## src/rtl/cpu_pkg.sv

```systemverilog
// Shared CPU memory-stage types: operation codes, controller states and op decode helpers.
package cpu_pkg;

    typedef enum logic [3:0] {
        NOP  = 4'd0,
        LDW  = 4'd1,
        LDH  = 4'd2,
        LDHU = 4'd3,
        LDB  = 4'd4,
        LDBU = 4'd5,
        STW  = 4'd6,
        STH  = 4'd7,
        STB  = 4'd8
    } mem_op_e;

    typedef enum logic [1:0] {
        ST_IDLE   = 2'd0,
        ST_ACCESS = 2'd1,
        ST_DONE   = 2'd2
    } mem_state_e;

    typedef enum logic [1:0] {
        SZ_BYTE = 2'd0,
        SZ_HALF = 2'd1,
        SZ_WORD = 2'd2
    } mem_size_e;

    // Codes above STB are ALU-only operations that bypass the bus.
    function automatic logic op_is_mem(input logic [3:0] op);
        return (op >= LDW) && (op <= STB);
    endfunction

    function automatic logic op_is_store(input logic [3:0] op);
        return (op == STW) || (op == STH) || (op == STB);
    endfunction

    function automatic logic op_is_signed(input logic [3:0] op);
        return (op == LDB) || (op == LDH);
    endfunction

    function automatic mem_size_e op_size(input logic [3:0] op);
        case (op)
            LDB, LDBU, STB: return SZ_BYTE;
            LDH, LDHU, STH: return SZ_HALF;
            default:        return SZ_WORD;
        endcase
    endfunction

endpackage

```

## src/rtl/mem_lane_align.sv

```systemverilog
// Byte-lane steering: store replication and byte enables, plus load lane
// extraction with sign/zero extension (little-endian lanes).
module mem_lane_align
    import cpu_pkg::*;
#(
    parameter int WORD_DATA_WIDTH = 32,
    localparam int BE_W  = WORD_DATA_WIDTH / 8,
    localparam int OFS_W = $clog2(BE_W)
) (
    input  logic [3:0]                 op,
    input  logic [OFS_W-1:0]           ofs,
    input  logic [WORD_DATA_WIDTH-1:0] wr_data,
    input  logic [WORD_DATA_WIDTH-1:0] rd_data,
    output logic [BE_W-1:0]            be,
    output logic [WORD_DATA_WIDTH-1:0] wr_lane,
    output logic [WORD_DATA_WIDTH-1:0] rd_ext
);

    mem_size_e   size;
    logic [7:0]  byte_sel;
    logic [15:0] half_sel;
    logic        ext_bit;

    assign size     = op_size(op);
    // Halfword base drops ofs[0] so the select never leaves the word.
    assign byte_sel = rd_data[{ofs, 3'b000} +: 8];
    assign half_sel = rd_data[{ofs[OFS_W-1:1], 4'b0000} +: 16];

    always_comb begin
        be      = '1;
        wr_lane = wr_data;
        rd_ext  = rd_data;
        ext_bit = 1'b0;
        case (size)
            SZ_BYTE: begin
                be      = BE_W'(1) << ofs;
                wr_lane = {BE_W{wr_data[7:0]}};
                ext_bit = op_is_signed(op) & byte_sel[7];
                rd_ext  = {{(WORD_DATA_WIDTH-8){ext_bit}}, byte_sel};
            end
            SZ_HALF: begin
                be      = BE_W'(3) << ofs;
                wr_lane = {(BE_W/2){wr_data[15:0]}};
                ext_bit = op_is_signed(op) & half_sel[15];
                rd_ext  = {{(WORD_DATA_WIDTH-16){ext_bit}}, half_sel};
            end
            default: ;
        endcase
    end

endmodule

```

## src/rtl/mem_bus_ctrl.sv

```systemverilog
// Memory-stage bus controller: runs one bus access per aligned load/store,
// with timeout, flush handling and the aligned/extended result back to the pipeline.
module mem_bus_ctrl
    import cpu_pkg::*;
#(
    parameter int WORD_DATA_WIDTH = 32,
    parameter int WORD_ADDR_WIDTH = 30,
    parameter int TIMEOUT_CYC     = 15,
    localparam int BE_W  = WORD_DATA_WIDTH / 8,
    localparam int OFS_W = $clog2(BE_W)
) (
    input  logic                             clk,
    input  logic                             reset,
    input  logic                             exe_en_i,
    input  logic [3:0]                       exe_mem_op_i,
    input  logic [WORD_DATA_WIDTH-1:0]       exe_mem_wr_data_i,
    input  logic [WORD_ADDR_WIDTH+OFS_W-1:0] exe_out_i,
    input  logic                             flush_i,
    input  logic [WORD_DATA_WIDTH-1:0]       bus_rd_data_i,
    input  logic                             bus_rdy_i,
    output logic [WORD_ADDR_WIDTH-1:0]       bus_addr_o,
    output logic                             bus_as_o,
    output logic                             bus_rw_o,
    output logic [BE_W-1:0]                  bus_be_o,
    output logic [WORD_DATA_WIDTH-1:0]       bus_wr_data_o,
    output logic [WORD_DATA_WIDTH-1:0]       out_o,
    output logic                             busy_o,
    output logic                             miss_align_o,
    output logic                             bus_err_o
);

    localparam int            CNT_W    = (TIMEOUT_CYC > 1) ? $clog2(TIMEOUT_CYC) : 1;
    localparam logic [CNT_W-1:0] CNT_LAST = CNT_W'(TIMEOUT_CYC - 1);

    mem_state_e                 state;
    logic [3:0]                 op_q;
    logic [OFS_W-1:0]           ofs_q;
    logic                       rw_q;
    logic [BE_W-1:0]            be_q;
    logic [CNT_W-1:0]           cnt;
    logic [WORD_DATA_WIDTH-1:0] result_q;
    logic                       err_q;
    logic                       flush_q;

    logic [OFS_W-1:0]           ofs;
    mem_size_e                  size;
    logic                       is_mem;
    logic                       misaligned;
    logic                       start;
    logic                       flush_seen;
    logic [3:0]                 lane_op;
    logic [OFS_W-1:0]           lane_ofs;
    logic [BE_W-1:0]            lane_be;
    logic [WORD_DATA_WIDTH-1:0] lane_wr;
    logic [WORD_DATA_WIDTH-1:0] lane_rd;

    assign ofs        = exe_out_i[OFS_W-1:0];
    assign size       = op_size(exe_mem_op_i);
    assign is_mem     = exe_en_i && op_is_mem(exe_mem_op_i);
    assign start      = (state == ST_IDLE) && is_mem && !misaligned && !flush_i;
    assign flush_seen = flush_q | flush_i;

    always_comb begin
        misaligned = 1'b0;
        if (size == SZ_HALF) begin
            misaligned = ofs[0];
        end else if (size == SZ_WORD) begin
            misaligned = |ofs;
        end
    end

    // Lanes follow the incoming op while idle and the captured op during the access.
    assign lane_op  = (state == ST_IDLE) ? exe_mem_op_i : op_q;
    assign lane_ofs = (state == ST_IDLE) ? ofs : ofs_q;

    mem_lane_align #(
        .WORD_DATA_WIDTH(WORD_DATA_WIDTH)
    ) u_lane_align (
        .op      (lane_op),
        .ofs     (lane_ofs),
        .wr_data (exe_mem_wr_data_i),
        .rd_data (bus_rd_data_i),
        .be      (lane_be),
        .wr_lane (lane_wr),
        .rd_ext  (lane_rd)
    );

    always_comb begin
        bus_as_o     = (state == ST_ACCESS);
        bus_rw_o     = 1'b1;
        bus_be_o     = '0;
        if (bus_as_o) begin
            bus_rw_o = rw_q;
            bus_be_o = be_q;
        end
        busy_o       = start || bus_as_o;
        miss_align_o = (state == ST_IDLE) && is_mem && misaligned;
        bus_err_o    = (state == ST_DONE) && err_q;
        out_o        = '0;
        if (state == ST_DONE) begin
            out_o = result_q;
        end else if ((state == ST_IDLE) && exe_en_i && !op_is_mem(exe_mem_op_i)) begin
            out_o = WORD_DATA_WIDTH'(exe_out_i);
        end
    end

    always_ff @(posedge clk or posedge reset) begin
        if (reset) begin
            state         <= ST_IDLE;
            bus_addr_o    <= '0;
            bus_wr_data_o <= '0;
            op_q          <= NOP;
            ofs_q         <= '0;
            rw_q          <= 1'b1;
            be_q          <= '0;
            cnt           <= '0;
            result_q      <= '0;
            err_q         <= 1'b0;
            flush_q       <= 1'b0;
        end else begin
            case (state)
                ST_IDLE: begin
                    if (start) begin
                        bus_addr_o    <= exe_out_i[WORD_ADDR_WIDTH+OFS_W-1:OFS_W];
                        bus_wr_data_o <= op_is_store(exe_mem_op_i) ? lane_wr : '0;
                        op_q          <= exe_mem_op_i;
                        ofs_q         <= ofs;
                        rw_q          <= !op_is_store(exe_mem_op_i);
                        be_q          <= lane_be;
                        cnt           <= '0;
                        err_q         <= 1'b0;
                        flush_q       <= 1'b0;
                        state         <= ST_ACCESS;
                    end
                end
                ST_ACCESS: begin
                    if (flush_i) begin
                        flush_q <= 1'b1;
                    end
                    // A flushed access still completes on the bus but reports nothing.
                    if (bus_rdy_i) begin
                        result_q <= (flush_seen || !rw_q) ? '0 : lane_rd;
                        err_q    <= 1'b0;
                        state    <= ST_DONE;
                    end else if (cnt == CNT_LAST) begin
                        result_q <= '0;
                        err_q    <= !flush_seen;
                        state    <= ST_DONE;
                    end else begin
                        cnt <= cnt + CNT_W'(1);
                    end
                end
                ST_DONE: begin
                    state <= ST_IDLE;
                end
                default: begin
                    state <= ST_IDLE;
                end
            endcase
        end
    end

endmodule

```

## config.mk

```make
export PLATFORM = ihp-sg13g2
export DESIGN_NAME = mem_bus_ctrl
export DESIGN_NICKNAME = d
export VERILOG_FILES = /design/src/rtl/cpu_pkg.sv /design/src/rtl/mem_lane_align.sv /design/src/rtl/mem_bus_ctrl.sv
export SDC_FILE = /design/constraint.sdc
export NUM_CORES = 1
export LEC_CHECK = 0
export BUFFER_PORTS_ARGS = -buffer_cell sg13g2_buf_2
export CORE_MARGIN = 25
export CORE_UTILIZATION = 57
export CTS_BUF_LIST = sg13g2_buf_16
export CTS_CLUSTER_SIZE = 8
export DETAILED_ROUTE_END_ITERATION = 7
export GPL_ROUTABILITY_DRIVEN = 0
export PLACE_DENSITY = 0.84
export SETUP_SLACK_MARGIN = 0.15
export SYNTH_ARGS = -nofsm -noshare
export SYNTH_HDL_FRONTEND = slang
export SYNTH_HIERARCHICAL = 1
export SYNTH_SLANG_ARGS = --single-unit
```

## constraint.sdc

```tcl
create_clock -name clk -period 3.28 [get_ports clk]
set_input_delay 0.164 -clock clk [delete_from_list [all_inputs] [get_ports clk]]
set_output_delay 0.164 -clock clk [all_outputs]
set_load 0.01 [all_outputs]
```

==> impl_results.rst, run 1 <==
.. list-table::
   :header-rows: 1

   * - Metric
     - Value
   * - End-of-flow core utilization
     - between 70% and 80%
   * - Number of buffers inserted for hold repair after clock tree synthesis
     - 0
   * - Worst reg2reg path endpoint
     - result_q[30]$_DFFE_PP0P_
   * - Worst hold path stage count
     - 2
   * - Switching power
     - 0.001234 W
   * - Number of pins with negative max-slew slack in the final report
     - 0
   * - Height of the die
     - between 150 and 200 microns
   * - Die area
     - around 0.037 sq mm
   * - Reg2reg start
     - state[0]$_DFFE_PP0P_
   * - Placed cell count
     - 949
   * - Share of cells above drive strength 1
     - a little over a quarter
   * - Post-Syn Nets
     - just over 800
   * - Count of input and output buffers
     - about 210
   * - Maximum clock skew at final layout
     - ~7.4 ps
   * - First-pass GRT wire length
     - roughly 47,000 microns
   * - DRC viols
     - 0
   * - Cell area after synthesis
     - 0.01156 sq mm
   * - Most used standard cells in the synthesized netlist
     - inv_1, dfrbpq_1, o21ai_1
   * - Area of the core
     - between 0.015 and 0.02 sq mm
   * - I/O pin total
     - approximately 210
   * - Crit path max-delay family
     - buffers and inverters
   * - Number of synthesized register bits
     - between 100 and 150
   * - Sequential cell area
     - between 0.005 and 0.006 sq mm
   * - Largest voltage drop on the vdd net
     - roughly 9900 uV
   * - Min cycle time layout
     - roughly 2300 ps
   * - Largest cells by area after synthesis
     - dfrbpq_1, mux2_1, o21ai_1
   * - Via density per instance
     - 6.350
   * - Number of global-route vias before repair
     - around 6,300
   * - Total half-perimeter wirelength after legalization and detailed placement
     - around 24,000 microns
   * - Internal power summed over all cells
     - around 0.0048 W
   * - Inserted Clock Buffers
     - roughly 50
   * - Required time at the worst-slack endpoint
     - ~3400 ps
   * - Setup Fix Bufs, Post-CTS
     - 0
   * - Iteration count of the initial detailed-routing pass
     - 5
   * - Leak Pwr
     - roughly 420 nW
   * - Total vias in the final route
     - 6,433
   * - Overflow left after global routing
     - 0
   * - Average instance area after synthesis
     - approximately 16 sq um
   * - Antenna viol nets, final
     - 0
   * - Fraction of the yosys area taken by sequential cells
     - between 40% and 50%
   * - Area grow syn2layout
     - 35.63%
   * - Non-filler cells, final
     - roughly 1,000
   * - Share of Yosys cell area claimed by the top area cell type
     - a little under half
   * - Tap cells
     - 0
   * - Clock transition at the register clock pins on the worst setup and hold paths after CTS
     - approximately 20 ps
   * - Insertion delay of the later-clocked pin in the worst-skew pair
     - between 200 and 300 ps
   * - Actual slew at the worst max-slew pin
     - between 500 and 600 ps
   * - Worst hold path endpoint
     - bus_addr_o[9]$_DFFE_PP0P_
   * - Largest net degree at the start of global routing
     - 17
   * - Type of element capturing the critical path
     - flop
   * - Combinational power share
     - 13.0%
   * - Inserted Diodes
     - 0
   * - Unrepaired setup endpoints after global routing
     - no
   * - Sort of element at the start of the critical path
     - flop
   * - Busiest metal layer after global routing
     - Metal2
   * - Pins over their fanout limit
     - 1
   * - Most used flip-flop cell after synthesis
     - dfrbpq_1
   * - Master of the slowest instance on the critical path
     - mux2_1
   * - Aggregate negative setup slack
     - 0 ps
   * - Number of violations of the max-capacitance limit
     - 0
   * - Worst R2R Setup Slack
     - about 980 ps
   * - Clk pwr share
     - a little under half
   * - Worst rel slew slack
     - 76.25%
   * - Wire length reported by the detailed router
     - ~32,000 microns
   * - Total of endpoints with negative setup slack in the final report
     - 0
   * - Metal3 Track Usage GR
     - between 10% and 20%
   * - Hold slack
     - ~81 ps
   * - H-Tree Level Count
     - 5
   * - Drt initial violations
     - about 440
   * - Max Freq
     - about 0.44 GHz
   * - Most common cell in the netlist
     - inv_1
   * - Fraction of power spent switching nets
     - between 20% and 30%
   * - Final #Nets
     - roughly 1,100
   * - Power density relative to cell area
     - roughly 380 mW/mm^2
   * - Global routing Metal2 resource utilization
     - around 29%
   * - CTS root buf
     - buf_16
   * - Number of hold violations in the final report
     - 0
   * - Area leader, netlist
     - dfrbpq_1
   * - Hold Crit Class
     - input pin to flop
   * - Fin crit share
     - between 60% and 70%
   * - Status
     - finished with violations
   * - Most frequent CP cell
     - buf_1
   * - Biggest fanout along the worst timing path
     - 8
   * - CTS-repair resized insts
     - 0
   * - Multi-input combinational cell area
     - 0.004712 sq mm
   * - Critical path type
     - flop to flop
   * - Global-route Metal4 utilization
     - under 10%
   * - Number of instances in the synthesized netlist
     - 724
   * - Number of buffers and inverters on the critical path
     - 4
   * - Total Power Consumption
     - approximately 0.006 W
   * - Cell row count
     - 37
   * - Final-layout fill cell count
     - 720
   * - Warnings, synthesis
     - 4
   * - Data arrival, critical path
     - ~2400 ps
   * - Biggest cell delay along the critical path
     - 260 ps
   * - Clk sink count
     - between 100 and 150
   * - CTS tree
     - done
   * - FF-to-FF path depth
     - 12
   * - Chip Width
     - between 150 and 200 microns
   * - Wire per inst
     - about 32 microns
   * - Violations in the final reports
     - fanout limit
   * - Antenna violations before repair
     - 0
   * - Crit path cell chain
     - nor2_1 -> buf_1 -> mux2_1 -> inv_1 -> nor3_2 -> a22oi_1 -> o21ai_1 -> buf_1 -> buf_1 -> a21o_1 -> nand3_1 -> o21ai_1
   * - Cell variety after synth
     - 33
   * - HP Start
     - exe_out_i[11]
   * - Total routing usage reported by global routing
     - 11.56%
   * - Buffer levels on the longest clock path
     - 3
   * - Starting density of the core
     - between 50% and 60%
   * - Flop pwr share
     - roughly two fifths
## worst max-delay path by stage
stage | end | depth (start not counted) | slack (ps) | from
2_1_floorplan | be_q[0]$_DFFE_PP0P_ | 1 | 970 | reset
3_3_place_gp | result_q[30]$_DFFE_PP0P_ | 12 | 1260 | state[0]$_DFFE_PP0P_
3_5_place_dp | result_q[29]$_DFFE_PP0P_ | 12 | 1190 | state[0]$_DFFE_PP0P_
4_1_cts | result_q[30]$_DFFE_PP0P_ | 12 | 1070 | state[0]$_DFFE_PP0P_
5_1_grt | result_q[30]$_DFFE_PP0P_ | 12 | 900 | state[1]$_DFFE_PP0P_
6_report | result_q[30]$_DFFE_PP0P_ | 12 | 980 | state[0]$_DFFE_PP0P_
## state kept, by name, indices dropped and copies added (netlist names)
name and cells:
ofs_q 2, err_q 1, bus_wr_data_o 32, rw_q 1, flush_q 1, bus_addr_o 30, cnt 4, result_q 32
state 2, be_q 4, op_q 4
## kinds of logic (layout without fill, tap and decap cells)
family / Yosys count / after routing / synth area share, %
DFF: 113 / 113 / 47.91
and+or+nand+nor: 162 / 162 / 12.39
AOI/OAI and AO/OA: 197 / 197 / 17.08
buffers and inverters: 183 / 472 / 11.32
xor gates and xnor gates: 2 / 2 / 0.2513
muxes: 67 / 67 / 11.04
## layout by cell type (no fill, tap or decap), types with 2 or more instances in the layout
master / instances
a21oi_1: 5
o21ai_1: 112
nand2_1: 44
mux2_1: 64
buf_1: 79
or2_1: 12
buf_16: 49
nor3_1: 3
nand2b_2: 2
a21o_1: 22
nor4_1: 2
nand3_1: 48
nand2b_1: 6
nor2b_2: 3
nor3_2: 2
a22oi_1: 57
inv_1: 135
and2_1: 12
nor2_1: 10
dfrbpq_1: 113
buf_2: 208
nand4_1: 3
nor2b_1: 11
mux4_1: 3
## cell type report
class | instances | area share [%]
Inverter | 121 | 4.214
Clock inverter | 15 | 0.5210
Timing Repair Buffer | 287 | 15.70
Clock buffer | 49 | 14.18
Multi-Input combinational cell | 428 | 30.06
Sequential cell | 113 | 35.32
## power groups by stage
| stage | sequential (W) | clock, W | combinational (W) |
|---|---|---|---|
| 6_report | 0.00235 | 0.00288 | 0.000778 |
| 5_1_grt | 0.00237 | 0.00296 | 0.000850 |
| 2_1_floorplan | 0.00236 | 0 | 0.000431 |
| 3_3_place_gp | 0.00234 | 0 | 0.000742 |
| 3_5_place_dp | 0.00235 | 0 | 0.000760 |
| 4_1_cts | 0.00235 | 0.00288 | 0.000779 |
## routing by layer
metal   share of wire (%)  wire length (microns)
Metal5               0.14                     46
Metal4                8.0                   2590
Metal3                 43                  13740
Metal2                 49                  15920
## through the flow
step           instance area, sq um  setup slack (ps)
2_1_floorplan                 11560             969.5
3_3_place_gp                  13370              1265
3_5_place_dp                  13370              1186
4_1_cts                       15670              1068
5_1_grt                       15670             896.2
6_report                      15670             985.0
No activity file was read; power rests on OpenSTA's default activity.
==> run 2, diff against run 1 <==
--- a/config.mk
+++ b/config.mk
@@ -7,12 +7,12 @@
 export LEC_CHECK = 0
 export BUFFER_PORTS_ARGS = -buffer_cell sg13g2_buf_2
 export CORE_MARGIN = 25
-export CORE_UTILIZATION = 57
+export CORE_UTILIZATION = 48
 export CTS_BUF_LIST = sg13g2_buf_16
 export CTS_CLUSTER_SIZE = 8
 export DETAILED_ROUTE_END_ITERATION = 7
 export GPL_ROUTABILITY_DRIVEN = 0
-export PLACE_DENSITY = 0.84
+export PLACE_DENSITY = 0.75
 export SETUP_SLACK_MARGIN = 0.15
 export SYNTH_ARGS = -nofsm -noshare
 export SYNTH_HDL_FRONTEND = slang
==> constraint.sdc (replaced) <==
create_clock -name clk -period 2.1 [get_ports clk]
set_input_delay 0.105 -clock clk [delete_from_list [all_inputs] [get_ports clk]]
set_output_delay 0.105 -clock clk [all_outputs]
set_load 0.01 [all_outputs]
==> run 2 against run 1 <==
The flow still finishes with violations (fanout limit); sequential share of layout area is 1.0 points lower; hold slack got worse by 53 ps; setup slack worse by 700 ps; non-clock buffer count up 33; first-iteration DRC count decreased by 36%; critical path depth down 2; clock skew down 1.0 ps; combinational power is 58% higher; global-route usage fell by 1.9 points; critical path type unchanged; largest power group unchanged; highest routed layer unchanged.
==> impl_results.rst, run 2 (synthesis results as in run 1) <==
.. list-table::
   :header-rows: 1

   * - Metric
     - Value
   * - Total of endpoints with negative setup slack in the final report
     - 0
   * - Biggest fanout along the worst timing path
     - 8
   * - Buffer levels on the longest clock path
     - 3
   * - Clk pwr share
     - 47.8%
   * - Height of the die
     - ~210 microns
   * - Hold slack
     - approximately 28 ps
   * - Sequential cell area
     - between 0.005 and 0.006 sq mm
   * - Worst hold path stage count
     - 3
   * - Actual slew at the worst max-slew pin
     - around 390 ps
   * - Largest registers
     - bus_wr_data_o (32), result_q (32), bus_addr_o (30)
   * - Power density relative to cell area
     - around 580 mW/mm^2
   * - Max Freq
     - roughly 0.55 GHz
   * - Worst R2R Setup Slack
     - 290 ps
   * - Type of element capturing the critical path
     - flop
   * - Combinational power share
     - between 10% and 20%
   * - Number of hold violations in the final report
     - 0
   * - Area of the core
     - between 0.02 and 0.025 sq mm
   * - Crit path max-delay family
     - compound AO/OA/AOI/OAI gates
   * - Wire per inst
     - 29.49 microns
   * - Insertion delay of the later-clocked pin in the worst-skew pair
     - roughly 290 ps
   * - Commonest non-fill, non-tap cell in the layout
     - buf_2
   * - Chip Width
     - between 200 and 250 microns
   * - Worst setup margin
     - 288.6 ps
   * - Master of the slowest instance on the critical path
     - mux2_1
   * - Pre-CTS setup slack
     - roughly 130 ps
   * - Clock transition at the register clock pins on the worst setup and hold paths after CTS
     - 20 ps
   * - Final #Nets
     - 1,138
   * - Inserted Clock Buffers
     - 49
   * - First-pass GRT wire length
     - roughly 46,000 microns
   * - Required time at the worst-slack endpoint
     - between 2000 and 2500 ps
   * - Final-layout fill cell count
     - about 1,100
   * - Number of global-route vias before repair
     - ~6,400
   * - Flop pwr share
     - between 30% and 40%
   * - Cell row count
     - 40
   * - Overflow left after global routing
     - 0
   * - Biggest cell delay along the critical path
     - between 200 and 300 ps
   * - Count of input and output buffers
     - 207
   * - Violations in the final reports
     - fanout limit
   * - Total routing usage reported by global routing
     - about a tenth
   * - Data arrival, critical path
     - roughly 2000 ps
   * - Sort of element at the start of the critical path
     - flop
   * - Critical path type
     - flop to flop
   * - Area grow syn2layout
     - 39.60%
   * - H-Tree Level Count
     - 5
   * - Antenna violations before repair
     - 0
   * - Unrepaired setup endpoints after global routing
     - no
   * - Leak Pwr
     - 604.1 nW
   * - Aggregate negative setup slack
     - 0 ps
   * - Maximum clock skew at final layout
     - between 6 and 7 ps
   * - Largest voltage drop on the vdd net
     - 11,790 uV
   * - Most used cells in the layout excluding fill and tap cells
     - buf_2, inv_1, dfrbpq_1, o21ai_1, buf_1
   * - Die area
     - 0.04209 sq mm
   * - Number of violations of the max-capacitance limit
     - 0
   * - CTS tree
     - done
   * - Switching power
     - between 0.0015 and 0.002 W
   * - Most frequent CP cell
     - a21o_1
   * - Via density per instance
     - between 5 and 6
   * - Crit path cell chain
     - nor2_2 -> mux2_1 -> nor2b_1 -> a21o_1 -> a22oi_1 -> buf_2 -> buf_1 -> a21o_1 -> nand3_1 -> o21ai_1
   * - Status
     - finished with violations
   * - Number of pins with negative max-slew slack in the final report
     - 0
   * - Antenna viol nets, final
     - 0
   * - Fraction of power spent switching nets
     - roughly 20%
   * - Total vias in the final route
     - between 6,000 and 7,000
   * - Cell depth of the worst setup path
     - 10
   * - Min cycle time layout
     - between 1500 and 2000 ps
   * - Largest net degree at the start of global routing
     - 17
   * - I/O pin total
     - about 210
   * - Tap cells
     - 0
   * - Share of cells above drive strength 1
     - 26.39%
   * - Fin crit share
     - between 80% and 90%
   * - Clk sink count
     - 113
   * - Pins over their fanout limit
     - 1
   * - Worst rel slew slack
     - between 80% and 90%
   * - Starting density of the core
     - roughly 50%
   * - Inserted Diodes
     - 0
   * - DRC viols
     - 0
   * - Total half-perimeter wirelength after legalization and detailed placement
     - around 24,000 microns
   * - Number of buffers and inverters on the critical path
     - 2
   * - Multi-input combinational cell area
     - ~0.0047 sq mm
   * - Iteration count of the initial detailed-routing pass
     - 5
   * - Hold Crit Class
     - input pin to flop
   * - Internal power summed over all cells
     - around 0.0075 W
   * - Drt initial violations
     - 283
   * - FF-to-FF path depth
     - 10
   * - CTS root buf
     - buf_16
   * - Wire length reported by the detailed router
     - slightly above 30,000 microns
==> run 2: changes by cell type in the layout (fill, tap and decap cells not counted), sizes merged <==
| cell | change |
|---|---|
| dlygate4sd3 | +22 |
| buf | +11 |
==> run 2: metal layers <==
layer / wire length [microns] / GRT usage (%) / part of all wire, %
Metal5: 6 / 0 / 0.019
Metal2: 16060 / 23.13 / 52
Metal4: 795 / 0.3349 / 2.6
Metal3: 13990 / 15.91 / 45
==> run 2: cell type report <==
class | instances | share of cell area, %
Clock inverter | 15 | 0.5061
Timing Repair Buffer | 320 | 18.06
Multi-Input combinational cell | 428 | 29.23
Sequential cell | 113 | 34.32
Clock buffer | 49 | 13.78
Inverter | 121 | 4.105
==> run 2: tightest hold or removal path: stages <==
cell	delay (ps)
buf_2	80
inv_1	40
o21ai_1	50
==> run 2: worst paths after layout <==
kind                                         startpoint                      endpoint
setup reg to reg                   state[0]$_DFFE_PP0P_      result_q[25]$_DFFE_PP0P_
hold / removal                     exe_mem_wr_data_i[1]  bus_wr_data_o[1]$_DFFE_PP0P_
setup / recovery                   state[0]$_DFFE_PP0P_      result_q[25]$_DFFE_PP0P_
max in group asynchronous                         reset     bus_addr_o[6]$_DFFE_PP0P_
hold reg to reg            bus_wr_data_o[6]$_DFFE_PP0P_  bus_wr_data_o[6]$_DFFE_PP0P_
min in group asynchronous                         reset  bus_wr_data_o[9]$_DFFE_PP0P_
==> run 2: stage by stage <==
stage               util [%]  power, W  std cells  area, sq um
finish                 69.03  0.009344       1046        16130
global route           69.03  0.009639       1046        16130
CTS                    68.68  0.009360       1040        16050
detailed placement     57.55  0.004859        958        13450
global placement       57.55  0.004837        958        13450
floorplan                  -  0.004349        724        11560
==> run 2: timing repair <==
action | CTS | global route
endpoints found under the hold margin | 18 | 4
setup buffers | 0 | 2
setup endpoints to repair | 15 | 14
pin swaps | 0 | 1
resized for setup | 1 | 1
hold buffers | 18 | 4
==> run 2: power by group through the flow <==
stage | registers, W | logic [W] | clock network, W
2_1_floorplan | 0.00368 | 0.000673 | 0
3_3_place_gp | 0.00366 | 0.00117 | 0
3_5_place_dp | 0.00367 | 0.00119 | 0
4_1_cts | 0.00366 | 0.00122 | 0.00448
5_1_grt | 0.00369 | 0.00135 | 0.00460
6_report | 0.00365 | 0.00123 | 0.00446
==> run 3, diff against run 2 <==
--- a/config.mk
+++ b/config.mk
@@ -7,12 +7,12 @@
 export LEC_CHECK = 0
 export BUFFER_PORTS_ARGS = -buffer_cell sg13g2_buf_2
 export CORE_MARGIN = 25
-export CORE_UTILIZATION = 48
+export CORE_UTILIZATION = 40
 export CTS_BUF_LIST = sg13g2_buf_16
 export CTS_CLUSTER_SIZE = 8
 export DETAILED_ROUTE_END_ITERATION = 7
 export GPL_ROUTABILITY_DRIVEN = 0
-export PLACE_DENSITY = 0.75
+export PLACE_DENSITY = 0.64
 export SETUP_SLACK_MARGIN = 0.15
 export SYNTH_ARGS = -nofsm -noshare
 export SYNTH_HDL_FRONTEND = slang
==> run 3 against run 2 <==
The flow still finishes with violations (fanout limit); global-route usage fell by 1.0 points; critical path depth did not move; sequential share of layout area fell by 0.23 points; non-clock buffer count rose by 5; critical path type unchanged; largest power group unchanged.
==> impl_results.rst, run 3 (synthesis results as in run 1) <==
.. list-table::
   :header-rows: 1

   * - Metric
     - Value
   * - Max Freq
     - 0.5551 GHz
   * - Iteration count of the initial detailed-routing pass
     - 4
   * - Power density relative to cell area
     - between 500 and 600 mW/mm^2
   * - Sequential cell area
     - 0.005536 sq mm
   * - Min cycle time layout
     - 1801 ps
   * - Commonest non-fill, non-tap cell in the layout
     - buf_2
   * - Worst rel slew slack
     - between 70% and 80%
   * - DRC viols
     - 0
   * - Number of hold violations in the final report
     - 0
   * - Data arrival, critical path
     - approximately 2000 ps
   * - Wire length on Metal4
     - ~580 microns
   * - Die area
     - 0.04839 sq mm
   * - Drt initial violations
     - ~380
   * - Multi-input combinational cell area
     - ~0.0047 sq mm
   * - Tap cells
     - 0
   * - Cell row count
     - 44
   * - Final #Nets
     - around 1,100
   * - Largest net degree at the start of global routing
     - 17
   * - Maximum clock skew at final layout
     - between 20 and 25 ps
   * - I/O pin total
     - 208
   * - Antenna violations before repair
     - 0
   * - Sort of element at the start of the critical path
     - flop
   * - Number of pins with negative max-slew slack in the final report
     - 0
   * - Chip Width
     - 220.0 microns
   * - Total half-perimeter wirelength after legalization and detailed placement
     - between 20,000 and 25,000 microns
   * - Starting density of the core
     - between 40% and 50%
   * - Total vias in the final route
     - between 6,000 and 7,000
   * - Final-layout fill cell count
     - between 1,500 and 2,000
   * - Violations in the final reports
     - fanout limit
   * - Inserted Diodes
     - 0
   * - Largest registers
     - bus_wr_data_o (32), result_q (32), bus_addr_o (30)
   * - Inserted Clock Buffers
     - 49
   * - Status
     - finished with violations
   * - Aggregate negative setup slack
     - 0 ps
   * - Count of input and output buffers
     - 207
   * - Area grow syn2layout
     - 40.52%
   * - Insertion delay of the later-clocked pin in the worst-skew pair
     - ~290 ps
   * - H-Tree Level Count
     - 5
   * - Wire per inst
     - roughly 30 microns
   * - Area of the core
     - 0.02818 sq mm
   * - Total routing usage reported by global routing
     - under 10%
   * - Height of the die
     - around 220 microns
   * - Placed cell count
     - 960
   * - First-pass GRT wire length
     - 46,580 microns
   * - Via density per instance
     - between 5 and 6
   * - Hold Crit Class
     - input pin to flop
   * - Largest voltage drop on the vdd net
     - approximately 10000 uV
   * - Pins over their fanout limit
     - 1
   * - Antenna viol nets, final
     - 0
   * - Number of global-route vias before repair
     - ~6,400
   * - Non-filler cells, final
     - around 1,100
   * - Actual slew at the worst max-slew pin
     - 568.2 ps
   * - CTS root buf
     - buf_16
   * - CTS tree
     - done
   * - Number of violations of the max-capacitance limit
     - 0
   * - Overflow left after global routing
     - 0
   * - Required time at the worst-slack endpoint
     - between 2000 and 2500 ps
   * - Critical path type
     - flop to flop
   * - Fin crit share
     - a little under nine tenths
   * - Buffer levels on the longest clock path
     - 3
   * - Metal3 layer wire length in the routed design
     - 14,490 microns
   * - Leak Pwr
     - 879.8 nW
   * - Biggest fanout along the worst timing path
     - 6
   * - Clk sink count
     - between 100 and 150
   * - Share of cells above drive strength 1
     - around a quarter
   * - Most used cells in the layout excluding fill and tap cells
     - buf_2, inv_1, dfrbpq_1, o21ai_1, buf_1
   * - Unrepaired setup endpoints after global routing
     - no
   * - Total of endpoints with negative setup slack in the final report
     - 0
   * - Total routed wire length on the Metal2 layer
     - roughly 17,000 microns
   * - Wire length reported by the detailed router
     - between 30,000 and 40,000 microns
   * - Clock transition at the register clock pins on the worst setup and hold paths after CTS
     - roughly 20 ps
   * - Type of element capturing the critical path
     - flop
-- run 3: cell count changes in the layout (fill, tap and decap cells not counted), sizes merged --
cell and delta:
dlygate4sd3 +5
-- run 3: metrics by stage --
| stage | utilization (%) | instance area (sq um) | hold WS [ps] | power, W | setup WS (ps) |
|---|---|---|---|---|---|
| final | 57.62 | 16240 | 27.18 | 0.009356 | 298.7 |
| after detailed placement | 47.87 | 13490 | 285.3 | 0.004874 | 185.2 |
| after global placement | 47.87 | 13490 | 282.1 | 0.004856 | 256.6 |
| after CTS | 57.26 | 16140 | 0.8940 | 0.009386 | 160.4 |
| after floorplan | - | 11560 | 222.6 | 0.004349 | 517.6 |
| after global routing | 57.62 | 16240 | 11.25 | 0.009668 | 157.0 |
-- run 3: critical path: stages (launching register included) --
cell	delay, ps
dfrbpq_1	190
nor2_2	160
mux2_1	260
nand2b_2	140
nor2_1	160
a22oi_1	90
o21ai_1	230
buf_1	190
a21o_1	100
nand3_1	90
o21ai_1	70
-- run 3: what timing repair did --
action,in CTS,in global routing
endpoints found under the hold margin,21,6
endpoints found under the setup margin,0,60
resized for setup,0,1
setup buffers,0,0
hold buffers,21,6
-- run 3: final timing paths --
path | startpoint | end | slack, ps | cells after the start
worst max-delay path | state[0]$_DFFE_PP0P_ | result_q[27]$_DFFE_PP0P_ | 300 | 10
worst min-delay path | exe_out_i[20] | bus_addr_o[18]$_DFFE_PP0P_ | 30 | 2
worst max register to register | state[0]$_DFFE_PP0P_ | result_q[27]$_DFFE_PP0P_ | 300 | 10
worst min register to register | bus_wr_data_o[5]$_DFFE_PP0P_ | bus_wr_data_o[5]$_DFFE_PP0P_ | 290 | 2
max in group asynchronous | reset | bus_addr_o[7]$_DFFE_PP0P_ | 1290 | 5
min in group asynchronous | reset | bus_wr_data_o[8]$_DFFE_PP0P_ | 90 | 2
-- run 3: routing by layer --
metal	vias to the layer above	share of wire [%]	GRT usage, %
Metal1	3171	-	-
Metal5	-	0	0
Metal2	2765	53	20.59
Metal4	0	1.8	0.07283
Metal3	83	46	14.37
-- run 3: cell type report --
cell class              count  area share, %
inverters                 121          4.078
flip-flops and latches    113          34.09
multi-input cells         428          29.04
repair buffers            325          18.60
clock inverters            15         0.5028
clock buffers              49          13.69
-- run 3: where the power goes --
part / switching (W) / internal [W]
clock: 0.00108 / 0.00339
sequential: 0.000165 / 0.00349
combinational: 0.000628 / 0.000605
